<file path="src/rtl/l1_refill_arbiter_if.sv">
// ---------------------------------------------------------------------------
// l1_refill_arbiter_if
// Bundle of every handshake signal around the refill arbiter: the two L1
// request/response channels (c0_*, c1_*) and the shared memory port (mem_*).
//   slave  : arbiter view (takes L1 requests, answers them, drives memory)
//   master : environment view (the two L1s plus the data memory)
// Parameters: ADDR_W address width, DATA_W data word width.
// ---------------------------------------------------------------------------
interface l1_refill_arbiter_if #(
   parameter int ADDR_W = 10,
   parameter int DATA_W = 32
);
   // core0 channel
   logic              c0_req;
   logic              c0_we;
   logic [ADDR_W-1:0] c0_addr;
   logic [DATA_W-1:0] c0_wdata;
   logic              c0_ack;
   logic [DATA_W-1:0] c0_rdata;
   logic              c0_err;
   // core1 channel
   logic              c1_req;
   logic              c1_we;
   logic [ADDR_W-1:0] c1_addr;
   logic [DATA_W-1:0] c1_wdata;
   logic              c1_ack;
   logic [DATA_W-1:0] c1_rdata;
   logic              c1_err;
   // shared memory port
   logic              mem_req;
   logic              mem_we;
   logic [ADDR_W-1:0] mem_addr;
   logic [DATA_W-1:0] mem_wdata;
   logic              mem_ready;
   logic [DATA_W-1:0] mem_rdata;

   modport slave (
      input  c0_req, c0_we, c0_addr, c0_wdata,
      output c0_ack, c0_rdata, c0_err,
      input  c1_req, c1_we, c1_addr, c1_wdata,
      output c1_ack, c1_rdata, c1_err,
      output mem_req, mem_we, mem_addr, mem_wdata,
      input  mem_ready, mem_rdata
   );

   modport master (
      output c0_req, c0_we, c0_addr, c0_wdata,
      input  c0_ack, c0_rdata, c0_err,
      output c1_req, c1_we, c1_addr, c1_wdata,
      input  c1_ack, c1_rdata, c1_err,
      input  mem_req, mem_we, mem_addr, mem_wdata,
      output mem_ready, mem_rdata
   );
endinterface

</file>
<file path="src/rtl/l1_refill_arbiter.sv">
// ---------------------------------------------------------------------------
// l1_refill_arbiter
// Shares one data-memory port between the L1 caches of two cores. One access
// is outstanding at a time; simultaneous requests are served round-robin.
// The owning L1 gets a one-cycle ack carrying the read word (0 for writes)
// and an error flag that is set when memory fails to answer within TIMEOUT
// cycles.
// Ports:
//   clk    clock, all logic on posedge
//   reset  synchronous, active-high; abandons any access without an ack
//   bus    l1_refill_arbiter_if.slave: c0_*/c1_* L1 channels, mem_* port
// Parameters: ADDR_W, DATA_W (must match the interface), TIMEOUT (>= 2).
// ---------------------------------------------------------------------------
module l1_refill_arbiter #(
   parameter int ADDR_W  = 10,
   parameter int DATA_W  = 32,
   parameter int TIMEOUT = 64
) (
   input  logic               clk,
   input  logic               reset,
   l1_refill_arbiter_if.slave bus
);
   localparam int CNT_W = (TIMEOUT > 2) ? $clog2(TIMEOUT) : 1;
   localparam logic [CNT_W-1:0] CNT_LAST = CNT_W'(TIMEOUT - 1);

   typedef enum logic [1:0] {
      IDLE = 2'd0,
      BUSY = 2'd1,
      RESP = 2'd2
   } state_t;

   state_t            state_reg;
   logic              rr_reg;         // core preferred when both request
   logic              owner_reg;      // core that owns the current access
   logic [CNT_W-1:0]  cnt_reg;        // cycles spent waiting in BUSY
   logic              mem_req_reg;
   logic              mem_we_reg;
   logic [ADDR_W-1:0] mem_addr_reg;
   logic [DATA_W-1:0] mem_wdata_reg;
   logic [1:0]        ack_reg;
   logic [1:0]        err_reg;
   logic [DATA_W-1:0] rdata_reg [2];

   logic [1:0]        req_vec;
   logic              grant_next;
   logic              we_next;
   logic [ADDR_W-1:0] addr_next;
   logic [DATA_W-1:0] wdata_next;

   assign req_vec = {bus.c1_req, bus.c0_req};

   // A lone requester wins regardless of rr; rr only breaks ties.
   always_comb begin
      grant_next = rr_reg;
      if (req_vec == 2'b01) begin
         grant_next = 1'b0;
      end else if (req_vec == 2'b10) begin
         grant_next = 1'b1;
      end
      we_next    = grant_next ? bus.c1_we    : bus.c0_we;
      addr_next  = grant_next ? bus.c1_addr  : bus.c0_addr;
      wdata_next = grant_next ? bus.c1_wdata : bus.c0_wdata;
   end

   // The mem_* registers double as the latched transaction: they are loaded
   // on grant, held through BUSY and cleared when the access finishes, so
   // later changes on the L1 side cannot disturb an access in flight.
   always_ff @(posedge clk) begin
      if (reset) begin
         state_reg     <= IDLE;
         rr_reg        <= 1'b0;
         owner_reg     <= 1'b0;
         cnt_reg       <= '0;
         mem_req_reg   <= 1'b0;
         mem_we_reg    <= 1'b0;
         mem_addr_reg  <= '0;
         mem_wdata_reg <= '0;
         ack_reg       <= '0;
         err_reg       <= '0;
         for (int i = 0; i < 2; i++) begin
            rdata_reg[i] <= '0;
         end
      end else begin
         case (state_reg)
            IDLE: begin
               if (|req_vec) begin
                  owner_reg     <= grant_next;
                  mem_req_reg   <= 1'b1;
                  mem_we_reg    <= we_next;
                  mem_addr_reg  <= addr_next;
                  mem_wdata_reg <= wdata_next;
                  cnt_reg       <= '0;
                  state_reg     <= BUSY;
               end
            end
            BUSY: begin
               // mem_ready wins over a timeout expiring on the same edge.
               if (bus.mem_ready || (cnt_reg == CNT_LAST)) begin
                  ack_reg[owner_reg]   <= 1'b1;
                  err_reg[owner_reg]   <= ~bus.mem_ready;
                  rdata_reg[owner_reg] <= (bus.mem_ready && !mem_we_reg) ? bus.mem_rdata : '0;
                  mem_req_reg          <= 1'b0;
                  mem_we_reg           <= 1'b0;
                  mem_addr_reg         <= '0;
                  mem_wdata_reg        <= '0;
                  state_reg            <= RESP;
               end else begin
                  cnt_reg <= cnt_reg + 1'b1;
               end
            end
            RESP: begin
               ack_reg   <= '0;
               err_reg   <= '0;
               for (int i = 0; i < 2; i++) begin
                  rdata_reg[i] <= '0;
               end
               rr_reg    <= ~owner_reg;
               cnt_reg   <= '0;
               state_reg <= IDLE;
            end
            default: begin
               state_reg <= IDLE;
            end
         endcase
      end
   end

   assign bus.mem_req   = mem_req_reg;
   assign bus.mem_we    = mem_we_reg;
   assign bus.mem_addr  = mem_addr_reg;
   assign bus.mem_wdata = mem_wdata_reg;
   assign bus.c0_ack    = ack_reg[0];
   assign bus.c0_err    = err_reg[0];
   assign bus.c0_rdata  = rdata_reg[0];
   assign bus.c1_ack    = ack_reg[1];
   assign bus.c1_err    = err_reg[1];
   assign bus.c1_rdata  = rdata_reg[1];
endmodule

</file>
<file path="src/flat_wrapper.sv">
// flat-port wrapper written by rule: the top's interface ports become plain ports
module l1_refill_arbiter_flat 
#(
   parameter int ADDR_W  = 10,
   parameter int DATA_W  = 32,
   parameter int TIMEOUT = 64
)
  (clk, reset, bus_c0_req, bus_c0_we, bus_c0_addr, bus_c0_wdata, bus_c0_ack, bus_c0_rdata, bus_c0_err, bus_c1_req, bus_c1_we, bus_c1_addr, bus_c1_wdata, bus_c1_ack, bus_c1_rdata, bus_c1_err, bus_mem_req, bus_mem_we, bus_mem_addr, bus_mem_wdata, bus_mem_ready, bus_mem_rdata);
  l1_refill_arbiter_if #(.ADDR_W(ADDR_W), .DATA_W(DATA_W)) bus_i ();
  input  logic clk;
  input  logic reset;
  input wire logic [$bits(bus_i.c0_req)-1:0] bus_c0_req;
  input wire logic [$bits(bus_i.c0_we)-1:0] bus_c0_we;
  input wire logic [$bits(bus_i.c0_addr)-1:0] bus_c0_addr;
  input wire logic [$bits(bus_i.c0_wdata)-1:0] bus_c0_wdata;
  output wire logic [$bits(bus_i.c0_ack)-1:0] bus_c0_ack;
  output wire logic [$bits(bus_i.c0_rdata)-1:0] bus_c0_rdata;
  output wire logic [$bits(bus_i.c0_err)-1:0] bus_c0_err;
  input wire logic [$bits(bus_i.c1_req)-1:0] bus_c1_req;
  input wire logic [$bits(bus_i.c1_we)-1:0] bus_c1_we;
  input wire logic [$bits(bus_i.c1_addr)-1:0] bus_c1_addr;
  input wire logic [$bits(bus_i.c1_wdata)-1:0] bus_c1_wdata;
  output wire logic [$bits(bus_i.c1_ack)-1:0] bus_c1_ack;
  output wire logic [$bits(bus_i.c1_rdata)-1:0] bus_c1_rdata;
  output wire logic [$bits(bus_i.c1_err)-1:0] bus_c1_err;
  output wire logic [$bits(bus_i.mem_req)-1:0] bus_mem_req;
  output wire logic [$bits(bus_i.mem_we)-1:0] bus_mem_we;
  output wire logic [$bits(bus_i.mem_addr)-1:0] bus_mem_addr;
  output wire logic [$bits(bus_i.mem_wdata)-1:0] bus_mem_wdata;
  input wire logic [$bits(bus_i.mem_ready)-1:0] bus_mem_ready;
  input wire logic [$bits(bus_i.mem_rdata)-1:0] bus_mem_rdata;
  assign bus_i.c0_req = bus_c0_req;
  assign bus_i.c0_we = bus_c0_we;
  assign bus_i.c0_addr = bus_c0_addr;
  assign bus_i.c0_wdata = bus_c0_wdata;
  assign bus_c0_ack = bus_i.c0_ack;
  assign bus_c0_rdata = bus_i.c0_rdata;
  assign bus_c0_err = bus_i.c0_err;
  assign bus_i.c1_req = bus_c1_req;
  assign bus_i.c1_we = bus_c1_we;
  assign bus_i.c1_addr = bus_c1_addr;
  assign bus_i.c1_wdata = bus_c1_wdata;
  assign bus_c1_ack = bus_i.c1_ack;
  assign bus_c1_rdata = bus_i.c1_rdata;
  assign bus_c1_err = bus_i.c1_err;
  assign bus_mem_req = bus_i.mem_req;
  assign bus_mem_we = bus_i.mem_we;
  assign bus_mem_addr = bus_i.mem_addr;
  assign bus_mem_wdata = bus_i.mem_wdata;
  assign bus_i.mem_ready = bus_mem_ready;
  assign bus_i.mem_rdata = bus_mem_rdata;
  l1_refill_arbiter #(.ADDR_W(ADDR_W), .DATA_W(DATA_W), .TIMEOUT(TIMEOUT)) u_core (.clk(clk), .reset(reset), .bus(bus_i));
endmodule
</file>
<file path="config.mk">
export PLATFORM = asap7
export DESIGN_NAME = l1_refill_arbiter_flat
export DESIGN_NICKNAME = d
export VERILOG_FILES = /design/src/rtl/l1_refill_arbiter_if.sv /design/src/rtl/l1_refill_arbiter.sv /design/src/flat_wrapper.sv
export SDC_FILE = /design/constraint.sdc
export NUM_CORES = 1
export LEC_CHECK = 0
export BUFFER_PORTS_ARGS = -buffer_cell BUFx4_ASAP7_75t_R
export CAP_MARGIN = 20
export CORE_MARGIN = 1
export CORE_UTILIZATION = 51
export CORNER = TC
export DETAILED_ROUTE_END_ITERATION = 10
export GPL_ROUTABILITY_DRIVEN = 0
export GPL_TIMING_DRIVEN = 0
export PLACE_DENSITY = 0.82
export SYNTH_ARGS = -nofsm -noshare
export SYNTH_HDL_FRONTEND = slang
export SYNTH_SLANG_ARGS = --single-unit
export TNS_END_PERCENT = 20
</file>
<file path="constraint.sdc">
# times in ps, capacitances in fF
create_clock -name clk -period 338 [get_ports clk]
set_input_delay 33.8 -clock clk [delete_from_list [all_inputs] [get_ports clk]]
set_output_delay 33.8 -clock clk [all_outputs]
set_load 10 [all_outputs]
</file>
==> impl_results.md, run 1 <==
* Status: finished, final reports clean
* Routed WL at slightly above 2 mm
* CTS Sinks at between 100 and 150
* Cell variety after synth at 28
* Leading cell type in the layout, fill and taps excluded: BUFx4
* Tcrit/Tclk final at about 90%
* WL/cell at ~1.9 um
* Mapped Nets at between 700 and 800
* Dominant cells by area after synthesis: DFFHQNx1 (45%), INVx1 (11%), OR3x1 (9.5%), AO32x1 (9.2%), OA211x2 (6.2%)
* Worst Max-Slew Pin Slew at 76.2 ps
* Post-synth top area share at roughly 45%
* Drt first pass iters at 4
* Post-synthesis compound-gate area fraction at roughly 19%
* GRT Util Overall at around an eighth
* CTS Buf Count at 17
* Dpl ws at approximately 35 ps
* Post-route ant nets at 0
* Largest register FFs at 64
* Initial Util at approximately 52%
* Synth Register Bits at between 100 and 150
* Most frequent cells in the layout: BUFx4 (234), INVx1 (200), DFFHQNx1 (122)
* CP Data Required Time at 409 ps
* Worst Skew at ~5.2 ps
* Port bufs at between 200 and 250
* Cell taking the most area after synthesis: DFFHQNx1
* Pwr Total at about 1300 uW
* Max Clk Rate at between 3 and 4 GHz
* Root Buffer: BUFx4
* Crit end category: flop
* Critical path type: flop to flop
* Syn Area/Cell at roughly 0.12 um^2
* Dpl cells at slightly below 1000
* Hold Vio Cnt, Final at 0
* Post-layout util at 77.7%
* Clock Pin Slew Worst Setup and Hold Paths at between 10 and 15 ps
* Nets at 1116
* Post-CTS setup buffers at 0
* Power Density at roughly 11000 nW/um^2
* TritonCTS clock tree: done
* LEAKAGE at 0.117 uW
* Number of vias per cell at around 6.5
* Max Cap Viol at 0
* Remaining Overflow, GRT at 0
* Share of layout cells above drive strength 1 at ~46%
* 1st-iter DRT viols at 170
* # IOs at between 200 and 250
* Slew HR at about 76%
* Adder-cell share of the synthesized area at 0.333%
* RSZ-0062 raised after global routing: no
* Skew-Pair Late Insertion Delay at around 80 ps
* Post-CTS sizing at 0
* Synth warn at 1
* Worst IR Drop VDD at about 4.1 mV
* Netlist Area Pre-Place at 78.9 um^2
* Sequential cell area fraction in the yosys report at 45.1%
* Startpoint Class: flop
* Die height at between 10 and 15 um
* Die footprint at 208 um^2
* Max-slew violation count at 0
* Synth Instances at between 600 and 700
* CTS Buffer Depth at 2
* XOR/XNOR Fraction of Synth Area at less than 1%
* Number of global-route vias before repair at 6815
* First-pass GRT wire length at about 3.2 mm
* Largest family of logic cells by synthesized area: compound AO/OA/AOI/OAI gates
* CP max FO at 10
* # rows at 45
* Die width at between 10 and 15 um
* Hold Path Class: input pin to flop
* H-tree depth at 4
* Diodes inserted at 0
* Total number of vias at a little over 7000
* Post-synthesis simple-gate area fraction at 18.4%
* Worst setup margin at roughly 35 ps
* DR DRC count at 0
* Core area at 150 um^2
* Fin crit period at 303 ps
* # hold bufs at CTS at between 50 and 60
* Detailed Place HPWL at between 1.5 and 2 mm
* WP data arrival at roughly 370 ps
* Final setup fails at 0
* Area Growth Syn to Fin at 47.9%
* Setup_tns at 0 ps
* Largest net degree at the start of global routing at 17
* Final std cells w/o fill at approximately 1100
cell type report:
type / count / area (um^2)
repair buffers: 310 / 29.4
inverters: 200 / 8.75
clock buffers: 26 / 5.64
clock inverters: 2 / 0.146
fillers: 687 / 33.6
well taps: 90 / 2.62
flip-flops and latches: 122 / 35.6
plain buffers: 44 / 4.05
multi-input cells: 298 / 30.5
cell families (layout without fill, tap and decap cells):
| kind of cell | Yosys count | count (layout) |
|---|---|---|
| AO/OA/AOI/OAI | 132 | 132 |
| XOR/XNOR | 3 | 3 |
| adder cells (fa/ha/maj) | 2 | 2 |
| buffers and inverters | 244 | 582 |
| flip-flops | 122 | 122 |
| AND/OR/NAND/NOR | 161 | 161 |
critical path: stages (launching register included):
cell and delay (ps):
DFFHQNx1 62, OR4x2 57, OAI21x1 43, AO21x1 40
BUFx6f 26, BUFx6f 22, OA211x2 29, NOR2x1 10
power breakdown:
part / leakage [uW] / switching, uW / internal [uW]
logic: 0.0813 / 167 / 138
clock network: 0.00866 / 168 / 350
registers: 0.0270 / 10.8 / 460
total: 0.117 / 345 / 948
stage by stage:
step / cell area [um^2] / hold WS, ps
after detailed placement: 105 / 53.8
after global placement: 105 / 52.4
after global routing: 117 / 0.739
final: 117 / 5.96
after CTS: 115 / 0.0103
after floorplan: 78.9 / 44.2
synth_stat cells:
master / n
AOI211x1: 2
MAJx2: 2
AND3x4: 1
BUFx6f: 11
NAND2x1: 5
AO32x2: 6
AND3x1: 2
OR3x1: 86
INVx1: 200
NOR3x1: 1
AND3x2: 1
OA21x2: 5
BUFx3: 3
NOR2x1: 43
BUFx2: 30
XOR2x2: 3
OR2x2: 1
AND2x4: 2
OR5x1: 1
NOR2x2: 1
AND2x2: 16
DFFHQNx1: 122
OA211x2: 42
AO21x1: 10
OAI21x1: 1
AO32x1: 62
AOI21x1: 4
OR4x2: 1
path summary, 6_finish.rpt:
kind	startpoint	endpoint	slack, ps	depth (start not counted)
worst max-delay path	u_core.cnt_reg[0]$_SDFFE_PP0P_	u_core.bus.mem_wdata[6]$_SDFFE_PP0P_	35	7
worst max register to register	u_core.cnt_reg[0]$_SDFFE_PP0P_	u_core.bus.mem_wdata[6]$_SDFFE_PP0P_	35	7
worst min-delay path	bus_mem_rdata[20]	u_core.rdata_reg[1][20]$_SDFFCE_PN0P_	6	3
worst min register to register	u_core.cnt_reg[5]$_SDFFE_PP0P_	u_core.cnt_reg[5]$_SDFFE_PP0P_	54	1
layer usage:
layer	global-route usage (%)	vias to the layer above	routed length, um
M5	4.58	0	109
M1	-	2823	-
M6	0	0	0
M3	22.8	557	955
M4	6.11	129	273
M2	23.7	3589	703
M7	0	-	0
(Power assumes the default switching activity.)
==> run 2, diff against run 1 <==
--- a/config.mk
+++ b/config.mk
@@ -13,7 +13,8 @@
 export DETAILED_ROUTE_END_ITERATION = 10
 export GPL_ROUTABILITY_DRIVEN = 0
 export GPL_TIMING_DRIVEN = 0
-export PLACE_DENSITY = 0.82
+export PLACE_DENSITY = 0.79
+export RECOVER_POWER = 100
 export SYNTH_ARGS = -nofsm -noshare
 export SYNTH_HDL_FRONTEND = slang
 export SYNTH_SLANG_ARGS = --single-unit
==> run 2 against run 1 <==
Core utilization is 2.3 points lower. Maximum frequency is 3.4% lower. Global-route usage is 0.060 points higher. Flip-flop and latch count stayed put. Sequential power hardly changed. Register-to-register slack worse by 11 ps. Clock skew is 0.15 ps lower. Critical path depth is 1 lower. Non-clock buffer count is 2 higher. Critical path type unchanged. Largest cell class unchanged.
==> impl_results.md, run 2 (synthesis results as in run 1) <==
* CTS Buf Count at 17 (unchanged)
* Power Density at 11500 nW/um^2 (+3.4%)
* LEAKAGE at 0.106 uW (-9.3%)
* CP max FO at 10 (unchanged)
* Crit-path max cell delay at 59 ps (-2 ps)
* Crit path cell chain: OR4x2 -> OAI21x1 -> AND3x1 -> AND2x2 -> BUFx2 -> AO32x2
* Post-CTS sizing at 0 (unchanged)
* Routed WL at 2.11 mm (+3.4%)
* Sequential cell fraction of total power at 36.3% (about the same)
* Nets at 1118 (+0.18%)
* Dpl ws at 33.6 ps (-1.88 ps)
* H-tree depth at 4 (unchanged)
* Max Clk Rate at 3.19 GHz (-3.4%)
* Final setup fails at 0 (unchanged)
* Area Growth Syn to Fin at 43.5%
* Switch Pwr at 357 uW (+3.5%)
* Most frequent cells in the layout: BUFx2 (227), INVx1 (200), BUFx4 (122), DFFHQNx1 (122), OR3x1 (86)
* # IOs at 235 (unchanged)
* Setup_tns at 0 ps (unchanged)
* Die width at 14.4 um (unchanged)
* Port bufs at 233 (unchanged)
* Critical-path top delay cell: OR4x2
* Hold Vio Cnt, Final at 0 (unchanged)
* Leading cell type in the layout, fill and taps excluded: BUFx2
* Switch share at 27.5% (+0.87 points)
* Hold Path Class: input pin to flop
* Remaining Overflow, GRT at 0 (unchanged)
* DR DRC count at 0 (unchanged)
* CTS Sinks at 122 (unchanged)
* Max Cap Viol at 0 (unchanged)
* TritonCTS clock tree: done
* Crit end category: flop
* Number of vias per cell at 6.48 (-0.25%)
* Status: finished, final reports clean
* Largest net degree at the start of global routing at 17 (unchanged)
* Internal at 939 uW (-0.95%)
* Drt first pass iters at 4 (unchanged)
* Worst Skew at 5.09 ps (-0.151 ps)
* First-pass GRT wire length at 3.18 mm (about the same)
* Pwr Total at 1300 uW (+0.24%)
* # rows at 45 (unchanged)
* CTS Buffer Depth at 2 (unchanged)
* Startpoint Class: flop
* Critical path type: flop to flop
* RSZ-0062 raised after global routing: no
* Max-slew violation count at 0 (unchanged)
* Diodes inserted at 0 (unchanged)
* WL/cell at 1.92 um (+2.9%)
* Clock power frac at 41.3% (+1.3 points)
* Number of global-route vias before repair at 6758 (-0.84%)
* Clock Pin Slew Worst Setup and Hold Paths at 13 ps (about the same)
* Die footprint at 208 um^2 (unchanged)
* Die height at 14.4 um (unchanged)
* Worst setup margin at 24.5 ps (-10.6 ps)
* WP data arrival at 381 ps (+8 ps)
* Core area at 150 um^2 (unchanged)
* Fin crit period at 313 ps (+10.6 ps)
* Post-route ant nets at 0 (unchanged)
* Worst IR Drop VDD at 4.38 mV (+7.7%)
* # hold bufs at CTS at 57 (+5.6%)
* GRT Util Overall at 11.7% (+0.060 points)
* 1st-iter DRT viols at 210 (+24%)
* Initial Util at 52.5% (unchanged)
* Tcrit/Tclk final at 92.7% (+3.1 points)
* Share of layout cells above drive strength 1 at 46.2% (about the same)
* Detailed Place HPWL at 1.56 mm (+1.6%)
* Post-CTS setup buffers at 0 (unchanged)
* Largest register FFs at 64 (unchanged)
* Slew HR at 78.3% (+2.1 points)
* Share of total power in combinational logic at 22.4% (-1.2 points)
* Root Buffer: BUFx4
* Worst Max-Slew Pin Slew at 69.6 ps (-6.62 ps)
* Skew-Pair Late Insertion Delay at 82 ps (about the same)
* CP Data Required Time at 406 ps (-3 ps)
* Total number of vias at 7113 (+0.21%)
==> run 2: changes by cell type in the layout (fill, tap and decap cells not counted), sizes merged <==
cell	before	now
BUF	380	382
INV	202	205
==> run 2: critical path, delay by kind of cell, from the launching register on <==
family	cells	cell delay [ps]
flip-flops	1	59
AND/OR/NAND/NOR	3	132
AO/OA/AOI/OAI	2	73
buffers and inverters	1	33
==> run 2: power groups by stage <==
stage / Combinational (uW) / Clock (uW) / Sequential (uW)
floorplan: 199 / 0 / 481
global placement: 286 / 0 / 483
detailed placement: 288 / 0 / 483
CTS: 300 / 536 / 471
global route: 301 / 553 / 471
finish: 291 / 535 / 471
==> run 2: path summary, 6_finish.rpt <==
| check | start | end | slack (ps) | depth (start not counted) |
|---|---|---|---|---|
| max | u_core.cnt_reg[2]$_SDFFE_PP0P_ | u_core.rdata_reg[1][20]$_SDFFCE_PN0P_ | 25 | 6 |
| min | bus_mem_rdata[29] | u_core.rdata_reg[0][29]$_SDFFCE_PN0P_ | 5 | 3 |
| max reg2reg | u_core.cnt_reg[2]$_SDFFE_PP0P_ | u_core.rdata_reg[1][20]$_SDFFCE_PN0P_ | 25 | 6 |
| min reg2reg | u_core.cnt_reg[5]$_SDFFE_PP0P_ | u_core.cnt_reg[5]$_SDFFE_PP0P_ | 53 | 1 |
==> run 2: metrics by stage <==
step	hold slack (ps)	util, %	instance area, um^2	instances
2_1_floorplan	44.2	-	78.9	664
4_1_cts	0.0379	76.9	116	1075
3_5_place_dp	52.9	70.1	105	987
6_report	5.34	75.3	113	1097
3_3_place_gp	52.4	70.1	105	987
5_1_grt	0.730	75.3	113	1097
==> run 2: per-layer routing <==
metal | track usage [%] | wire length (um)
M2 | 24.1 | 735
M3 | 22.8 | 1020
M4 | 5.60 | 228
M5 | 4.99 | 122
M6 | 0 | 0
M7 | 0 | 0
==> run 2: layout make-up <==
type	instances	area, um^2
plain buffers	44	3.62
multi-input cells	298	30.3
inverters	200	8.75
fillers	806	37.1
well taps	90	2.62
clock inverters	5	0.423
flip-flops and latches	122	35.6
repair buffers	312	26.3
clock buffers	26	5.64
==> run 3, diff against run 2 <==
--- a/config.mk
+++ b/config.mk
@@ -5,7 +5,7 @@
 export SDC_FILE = /design/constraint.sdc
 export NUM_CORES = 1
 export LEC_CHECK = 0
-export BUFFER_PORTS_ARGS = -buffer_cell BUFx4_ASAP7_75t_R
+export BUFFER_PORTS_ARGS = -buffer_cell BUFx3_ASAP7_75t_R
 export CAP_MARGIN = 20
 export CORE_MARGIN = 1
 export CORE_UTILIZATION = 51
==> run 3 against run 2 <==
Final cell count up 5.8%. Sequential power hardly changed. Power grew 5.7%. Via count up 5.3%. Design area up 3.4%. Non-clock buffer count up 63. First-iteration DRC count is 0.48% higher. Count of clock-buffer cells in the layout unchanged. Hold slack lost 2.8 ps. Register-to-register slack got worse by 9 ps. Clock power increased by 11%.
==> impl_results.md, run 3 (synthesis results as in run 1) <==
* Die height at 14.4 um (unchanged)
* Post-route ant nets at 0 (unchanged)
* Buf/Inv on CP at 3 (+2)
* Root Buffer: BUFx4
* CTS Sinks at 122 (unchanged)
* Leading cell type in the layout, fill and taps excluded: BUFx2
* Core area at 150 um^2 (unchanged)
* Worst setup margin at 15.3 ps (-9.25 ps)
* Initial Util at 52.5% (unchanged)
* 1st-iter DRT viols at 211 (+0.48%)
* Die width at 14.4 um (unchanged)
* Crit end category: flop
* First-pass GRT wire length at 3.26 mm (+2.5%)
* # IOs at 235 (unchanged)
* Number of vias per cell at 6.45 (-0.53%)
* Skew-Pair Late Insertion Delay at 82 ps (about the same)
* TritonCTS clock tree: done
* Area post-placement at 102 um^2 (-3.2%)
* Worst Max-Slew Pin Slew at 70.7 ps (+1.17 ps)
* Die footprint at 208 um^2 (unchanged)
* Detailed Place HPWL at 1.50 mm (-3.7%)
* Final setup fails at 0 (unchanged)
* Power Density at 11700 nW/um^2 (+2.2%)
* Drt first pass iters at 4 (unchanged)
* Diodes inserted at 0 (unchanged)
* Area Growth Syn to Fin at 48.3%
* Max-slew violation count at 0 (unchanged)
* Status: finished, final reports clean
* Dpl ws at 36.0 ps (+2.35 ps)
* Startpoint Class: flop
* Number of global-route vias before repair at 7056 (+4.4%)
* CP Data Required Time at 405 ps (about the same)
* Hold Vio Cnt, Final at 0 (unchanged)
* Critical path type: flop to flop
* Port bufs at 233 (unchanged)
* Nets at 1181 (+5.6%)
* Routed WL at 2.12 mm (+0.62%)
* Most frequent cells in the layout: BUFx2 (290), INVx1 (200), BUFx3 (124)
* WP data arrival at 390 ps (+8 ps)
* CP max FO at 10 (unchanged)
* CP delay by family, top: simple AND/OR/NAND/NOR gates
* WL/cell at 1.83 um (-4.9%)
* Finished Cell Area at 117 um^2 (+3.4%)
* Post-CTS setup buffers at 0 (unchanged)
* Crit path cell chain: INVx1 -> OR3x1 -> BUFx2 -> OR3x1 -> OA211x2 -> BUFx2 -> NOR2x1
* Worst Skew at 5.07 ps (-0.0138 ps)
* Worst IR Drop VDD at 4.66 mV (+6.4%)
* Share of layout cells above drive strength 1 at 49.4% (+3.2 points)
* Largest net degree at the start of global routing at 17 (unchanged)
* Total number of vias at 7488 (+5.3%)
* Tcrit/Tclk final at 95.5% (+2.7 points)
* CTS Buffer Depth at 2 (unchanged)
* Clock Pin Slew Worst Setup and Hold Paths at 14 ps (about the same)
* GRT Util Overall at 11.9% (+0.25 points)
* Pwr Total at 1370 uW (+5.7%)
* Setup_tns at 0 ps (unchanged)
* Min Hold Slack at 2.52 ps (-2.82 ps)
* Fin crit period at 323 ps (+9.25 ps)
* Slew HR at 77.9% (-0.36 points)
* Largest register FFs at 64 (unchanged)
* Crit-path max cell delay at 71 ps (+11 ps)
* LEAKAGE at 0.110 uW (+3.7%)
* FF-to-FF setup slack at 15 ps (-9 ps)
* Hold Path Class: input pin to flop
* RSZ-0062 raised after global routing: no
* H-tree depth at 4 (unchanged)
* Max Cap Viol at 0 (unchanged)
* Critical-path top delay cell: DFFHQNx1
* Max Clk Rate at 3.10 GHz (-2.9%)
* CTS Buf Count at 17 (unchanged)
* DR DRC count at 0 (unchanged)
* Remaining Overflow, GRT at 0 (unchanged)
* # rows at 45 (unchanged)
## run 3: area by class of cell
type | instances | area [um^2]
Buffer | 44 | 3.62
Clock buffer | 26 | 6.28
Clock inverter | 6 | 0.773
Fill cell | 729 | 33.3
Inverter | 200 | 8.75
Multi-Input combinational cell | 298 | 30.3
Sequential cell | 122 | 35.6
Tap cell | 90 | 2.62
Timing Repair Buffer | 375 | 29.1
## run 3: tightest hold or removal path, stage by stage
cell and delay (ps):
BUFx3 14, INVx1 6, OR3x1 13, OA211x2 22, NOR2x1 8
## run 3: worst paths after layout
kind                                                               to                             start  depth (start not counted)
worst max-delay path             u_core.bus.mem_wdata[5]$_SDFFE_PP0P_  u_core.state_reg[0]$_SDFFE_PP0P_                          7
worst min-delay path            u_core.bus.mem_wdata[21]$_SDFFE_PP0P_                  bus_c1_wdata[21]                          5
worst max register to register   u_core.bus.mem_wdata[5]$_SDFFE_PP0P_  u_core.state_reg[0]$_SDFFE_PP0P_                          7
worst min register to register         u_core.cnt_reg[5]$_SDFFE_PP0P_    u_core.cnt_reg[5]$_SDFFE_PP0P_                          1
## run 3: report_power, final
group	internal, uW	switching [uW]	leakage, uW	total [uW]
Clock	406	188	0.0103	594
Combinational	134	172	0.0727	306
Sequential	459	11.0	0.0270	470
Total	999	371	0.110	1370
## run 3: repair_timing
action	4_1_cts	5_1_grt
hold endpoints to repair	100	21
hold buffers	114	28
resized for setup	0	0
## run 3: through the flow
| step | cells | utilization, % |
|---|---|---|
| global placement | 987 | 67.8 |
| global route | 1161 | 77.9 |
| finish | 1161 | 77.9 |
| detailed placement | 987 | 67.8 |
| floorplan | 664 | - |
| CTS | 1133 | 78.0 |
## run 3: layer usage
layer | wire [um] | global-route usage, % | vias up
M6 | 0 | 0 | 2
M7 | 0 | 0 | -
M5 | 126 | 5.38 | 2
M4 | 234 | 4.38 | 143
M2 | 738 | 25.3 | 3779
M3 | 1020 | 23.6 | 605
M1 | - | - | 2957
